## config.mk

```make
export PLATFORM = ihp-sg13g2
export DESIGN_NAME = alu_arbiter
export DESIGN_NICKNAME = d
export VERILOG_FILES = /design/src/rtl/alu_ctrl_pkg.sv /design/src/rtl/rr_arb2.sv /design/src/rtl/alu_arbiter.sv
export SDC_FILE = /design/constraint.sdc
export NUM_CORES = 1
export LEC_CHECK = 0
export BUFFER_PORTS_ARGS = -buffer_cell sg13g2_buf_2
export CAP_MARGIN = 5
export CORE_MARGIN = 17
export CORE_UTILIZATION = 37
export CTS_BUF_LIST = sg13g2_buf_16
export DETAILED_ROUTE_END_ITERATION = 6
export GPL_TIMING_DRIVEN = 0
export HOLD_SLACK_MARGIN = 0.05
export PLACE_DENSITY_LB_ADDON = 0.08
export REMOVE_ABC_BUFFERS = 1
export SYNTH_ARGS = -nofsm -noshare
export SYNTH_HDL_FRONTEND = slang
export SYNTH_SLANG_ARGS = --single-unit
```

## constraint.sdc

```tcl
create_clock -name clk -period 1.05 [get_ports clk]
set_input_delay 0.1575 -clock clk [delete_from_list [all_inputs] [get_ports clk]]
set_output_delay 0.1575 -clock clk [all_outputs]
set_load 0.05 [all_outputs]
```

## src/rtl/alu_ctrl_pkg.sv

```systemverilog
// Shared constants for the ALU request arbiter: FSM state encoding and
// the legal range of the ALU latency parameter.
package alu_ctrl_pkg;

  typedef enum logic [1:0] {
    S_IDLE = 2'd0,
    S_EXEC = 2'd1,
    S_DONE = 2'd2
  } state_e;

  localparam int ALU_LAT_MIN = 1;
  localparam int ALU_LAT_MAX = 15;
  localparam int CNT_W       = 4;

  // Terminal latency-counter value; out-of-range latencies are clamped.
  function automatic logic [CNT_W-1:0] cnt_last(input int lat);
    int l;
    l = lat;
    if (l < ALU_LAT_MIN) l = ALU_LAT_MIN;
    if (l > ALU_LAT_MAX) l = ALU_LAT_MAX;
    return CNT_W'(l - 1);
  endfunction

endpackage

```

## src/rtl/rr_arb2.sv

```systemverilog
// Two-way round-robin selector: i_ptr names the requester that wins a tie.
module rr_arb2 (
  input  logic [1:0] i_req,
  input  logic       i_ptr,
  output logic [1:0] o_gnt
);

  always_comb begin
    o_gnt = i_req;
    if (i_req[0] && i_req[1]) begin
      o_gnt = i_ptr ? 2'b10 : 2'b01;
    end
  end

endmodule

```

## src/rtl/alu_arbiter.sv

```systemverilog
// Arbitrates two requesters onto one shared ALU, holds the operation for
// ALU_LAT cycles, then returns the captured result with the winner's id.
module alu_arbiter
  import alu_ctrl_pkg::*;
#(
  parameter int ALU_LAT = 1,
  parameter int WIDTH   = 32
) (
  input  logic             clk,
  input  logic             rst,
  input  logic             req0,
  input  logic             req1,
  input  logic [4:0]       op0,
  input  logic [4:0]       op1,
  input  logic [WIDTH-1:0] a0,
  input  logic [WIDTH-1:0] b0,
  input  logic [WIDTH-1:0] a1,
  input  logic [WIDTH-1:0] b1,
  output logic             gnt0,
  output logic             gnt1,
  output logic [4:0]       alu_opcode,
  output logic [WIDTH-1:0] alu_a,
  output logic [WIDTH-1:0] alu_b,
  output logic             alu_enable,
  input  logic [WIDTH-1:0] alu_out,
  output logic             res_valid,
  output logic             res_id,
  output logic [WIDTH-1:0] res_data,
  output logic             busy
);

  localparam logic [CNT_W-1:0] LAT_LAST = cnt_last(ALU_LAT);

  state_e           r_state;
  logic [CNT_W-1:0] r_cnt;
  logic             r_ptr;
  logic             r_winner;
  logic [1:0]       w_gnt;

  rr_arb2 u_rr (
    .i_req (({req1, req0})),
    .i_ptr (r_ptr),
    .o_gnt (w_gnt)
  );

  assign busy = (r_state != S_IDLE);

  always_ff @(posedge clk) begin
    if (rst) begin
      r_state    <= S_IDLE;
      r_cnt      <= '0;
      r_ptr      <= 1'b0;
      r_winner   <= 1'b0;
      gnt0       <= 1'b0;
      gnt1       <= 1'b0;
      alu_opcode <= '0;
      alu_a      <= '0;
      alu_b      <= '0;
      alu_enable <= 1'b0;
      res_valid  <= 1'b0;
      res_id     <= 1'b0;
      res_data   <= '0;
    end else begin
      gnt0      <= 1'b0;
      gnt1      <= 1'b0;
      res_valid <= 1'b0;
      case (r_state)
        S_IDLE: begin
          if (|w_gnt) begin
            alu_opcode <= w_gnt[1] ? op1 : op0;
            alu_a      <= w_gnt[1] ? a1  : a0;
            alu_b      <= w_gnt[1] ? b1  : b0;
            gnt0       <= w_gnt[0];
            gnt1       <= w_gnt[1];
            r_winner   <= w_gnt[1];
            // Favour the other requester on the next tie.
            r_ptr      <= w_gnt[0];
            alu_enable <= 1'b1;
            r_cnt      <= '0;
            r_state    <= S_EXEC;
          end
        end
        S_EXEC: begin
          if (r_cnt == LAT_LAST) begin
            res_data   <= alu_out;
            res_id     <= r_winner;
            res_valid  <= 1'b1;
            alu_enable <= 1'b0;
            r_state    <= S_DONE;
          end else begin
            r_cnt <= r_cnt + 1'b1;
          end
        end
        S_DONE:  r_state <= S_IDLE;
        default: r_state <= S_IDLE;
      endcase
    end
  end

endmodule

```

==> results.md <==
* Share of post-route cells with drive strength above 1 at 0.422
* First drt pass iteration count at 4
* Max-Cap Viols at 0
* Sequential cell area at 5600 um^2
* Placer Congestion at 0.622
* Setup crit end kind: register
* Iter 0 DRT Violations at 296
* Register-to-register setup slack at 30 ps
* Placed Cells at 913
* Footprint of the multi-input gates at 3270 um^2
* Insertion delay to the later sink of the worst-skew pair at 280 ps
* Avg Cell Area, Syn at 19.0 um^2
* Max Root-Sink Buffers at 3
* Rel. slew slack at 0.899
* Wirelength, routed at 29600 um
* # rows at 41
* FF+latch count, synth at 114
* Antenna violations before repair at 0
* Max-fanout violation count at 1
* Clock power share at 0.503
* IO buf count at 280
* Startpoint types: register
* DRC viols at 0
* CTS root buf: buf_16
* Fin nets at 1276
* WP data arrival at 1180 ps
* Capture point of the worst reg-to-reg path: alu_a[16]$_SDFFE_PP0P_
* P&R area growth vs syn at 86.5%
* Congestion Overflow GR at 0
* Fin. max-slew vios at 0
* Static Leakage at 637 nW
* # IOs at 281
* P_sw at 3.54 mW
* Final Cycle Share at 0.970
* H-tree lvl count at 5
* Worst-path clk slew at 20 ps
* Switching Share at 0.200
* Tap Cells at 0
* # diodes at 0
* Starting Density at 0.385
* Power per cell area at 995 nW/um^2
* First-pass GRT wire length at 43000 um
* Final setup fails at 0
* Outcome: finished, violations left
* Max Clock Freq at 982 MHz
* Max IR drop VDD at 12.4 mV
* Metal3 WL at 11700 um
* Post-synthesis sequential area ratio at 0.586
* Worst Hold Launch: a1[22]
* RSZ-0062 raised after global routing: yes
* Failing checks: max-fanout violations
* Flop pwr share at 0.368
* Crit path required time at 1210 ps
* Final Instance Count excl. Fillers at 1114
* Cells after Synth at 501
* CORE AREA at 24800 um^2
* Post-synthesis cell area at 9540 um^2
* Min-Delay Path Class: primary input to register
* Comb pwr share at 0.129
* CP max FO at 8
* Syn. warnings at 1
* Worst setup margin at 31.5 ps
* GR Util All Layers at 0.101
* Die extent in y at 195 um
* Critical path class: register to register
* Crit path time final at 1020 ps
* Fillers at 1083
* WL/cell at 26.5 um
* Distinct cells, synth at 24
* WL Metal4 at 1190 um
* Vias in the first global route at 5735
* DR vias at 5541
* DIE WIDTH at 195 um
* Total CTS buffers at 49
* Metal2 Routed Length at 16600 um
* Largest net degree at the start of global routing at 17
* Pre-CTS setup slack at -628 ps
* Min-Delay Endpoint: alu_a[22]$_SDFFE_PP0P_
* Vias per cell at 4.97
* TritonCTS clock tree: built
* Reg2reg start: r_state[1]$_SDFFE_PP0P_
* Detailed placement HPWL at 21400 um
* Die area at 37900 um^2
* Setup TNS at 0 ps
* R2R cell count at 7
* Least-Margin Pin Slew at 254 ps
* Clk sinks at 114
* Clk_skew at 2.83 ps
* Final Hold Vio Count at 0
* Pint at 14.2 mW
* WHS Path Cells at 3
* Detail Route Antenna Nets at 0
==> kinds of logic (layout without fill, tap and decap cells) <==
family / Yosys count / after routing / synth area share
simple gates: 233 / 233 / 0.195
other cells: 1 / 114 / 0.000761
flops: 114 / 114 / 0.586
compound gates: 114 / 114 / 0.139
buf+inv: 39 / 539 / 0.0793
==> routing by layer <==
metal,GRT usage,up-vias,share of wire
Metal1,-,2894,-
Metal2,0.270,2476,0.56
Metal3,0.144,167,0.40
Metal4,0.00406,4,0.040
Metal5,0,-,0.00030
==> power groups by stage <==
stage                     Combinational (mW)  Sequential [mW]  Clock, mW
after global routing                    2.41             6.53       9.22
after detailed placement                1.73             6.53          0
final                                   2.28             6.51       8.91
after global placement                  1.68             6.52          0
after floorplan                        0.423             7.09          0
after CTS                               2.14             6.50       8.98
==> layout make-up <==
type,instances,area share
Clock inverter,14,0.00428
Inverter,2,0.000612
Clock buffer,49,0.125
Tie cell,114,0.0465
Multi-Input combinational cell,347,0.184
Sequential cell,114,0.315
Timing Repair Buffer,474,0.325
==> worst max-delay path by stage <==
stage / start / endpoint / cells after the start
after global placement: rst / r_cnt[3]$_SDFFE_PP0P_ / 4
final: r_state[1]$_SDFFE_PP0P_ / alu_a[16]$_SDFFE_PP0P_ / 7
after detailed placement: rst / alu_a[26]$_SDFFE_PP0P_ / 10
after CTS: r_state[0]$_SDFFE_PP0P_ / alu_b[17]$_SDFFE_PP0P_ / 7
after global routing: r_state[0]$_SDFFE_PP0P_ / alu_a[16]$_SDFFE_PP0P_ / 7
after floorplan: req1 / r_cnt[3]$_SDFFE_PP0P_ / 4
==> synth_stat cells (all sizes together) <==
cell type / n / area share
a21o: 2 / 0.0027
a21oi: 40 / 0.055
a22oi: 70 / 0.080
and2: 2 / 0.0019
and3: 2 / 0.0027
buf: 37 / 0.078
dfrbpq: 114 / 0.59
inv: 2 / 0.0011
nand2: 209 / 0.17
nand2b: 4 / 0.0038
nand3: 2 / 0.0019
nor2: 8 / 0.0061
nor2b: 1 / 0.0013
nor3: 3 / 0.0036
nor4: 1 / 0.0023
o21ai: 2 / 0.0019
or2: 1 / 0.00095
tiehi: 1 / 0.00076
==> sequential cells by signal, summed over array words and instances, names as in the netlist <==
signal	cells
r_ptr	1
alu_b	32
res_id	1
gnt0	1
alu_a	32
gnt1	1
alu_opcode	5
r_cnt	4
r_state	2
res_data	32
res_valid	1
alu_enable	1
r_winner	1
==> cells in the final DEF (no fill, tap or decap) <==
cell type / instances
a21o_1: 2
buf_8: 21
dfrbpq_1: 108
nor3_1: 2
nand2_2: 50
nor2b_2: 1
buf_16: 57
nand2_1: 159
dfrbpq_2: 6
a21oi_2: 31
nor2_1: 7
nor2_2: 1
buf_2: 288
buf_4: 10
o21ai_1: 2
nor3_2: 1
nor4_2: 1
a22oi_1: 70
tiehi: 114
and2_1: 1
inv_1: 16
nand3_1: 2
nand2b_1: 4
and3_2: 2
or2_1: 1
dlygate4sd3_1: 121
and2_2: 1
buf_1: 26
a21oi_1: 9
==> per-stage QoR <==
stage               hold WS [ps]  area, um^2  utilization  power (mW)
global placement             284       12200        0.491        8.20
detailed placement           292       12600        0.507        8.26
global route                50.3       17800        0.718        18.2
CTS                         50.8       17200        0.696        17.6
finish                      69.3       17800        0.718        17.7
floorplan                    207        9610            -        7.51
==> worst max-delay path, stage by stage (launching register included) <==
cell	delay [ps]
dfrbpq_2	190
nor3_2	110
and3_2	230
buf_8	110
buf_16	80
buf_16	70
nand2_1	60
nand2_1	50
==> repair_timing <==
item	in CTS	in global routing
resized for setup	93	55
setup buffers	4	13
hold endpoints to repair	101	2
pin swaps	8	37
hold buffers	119	2
setup endpoints to repair	110	86
Note: power is estimated with default switching activity, not from simulation.
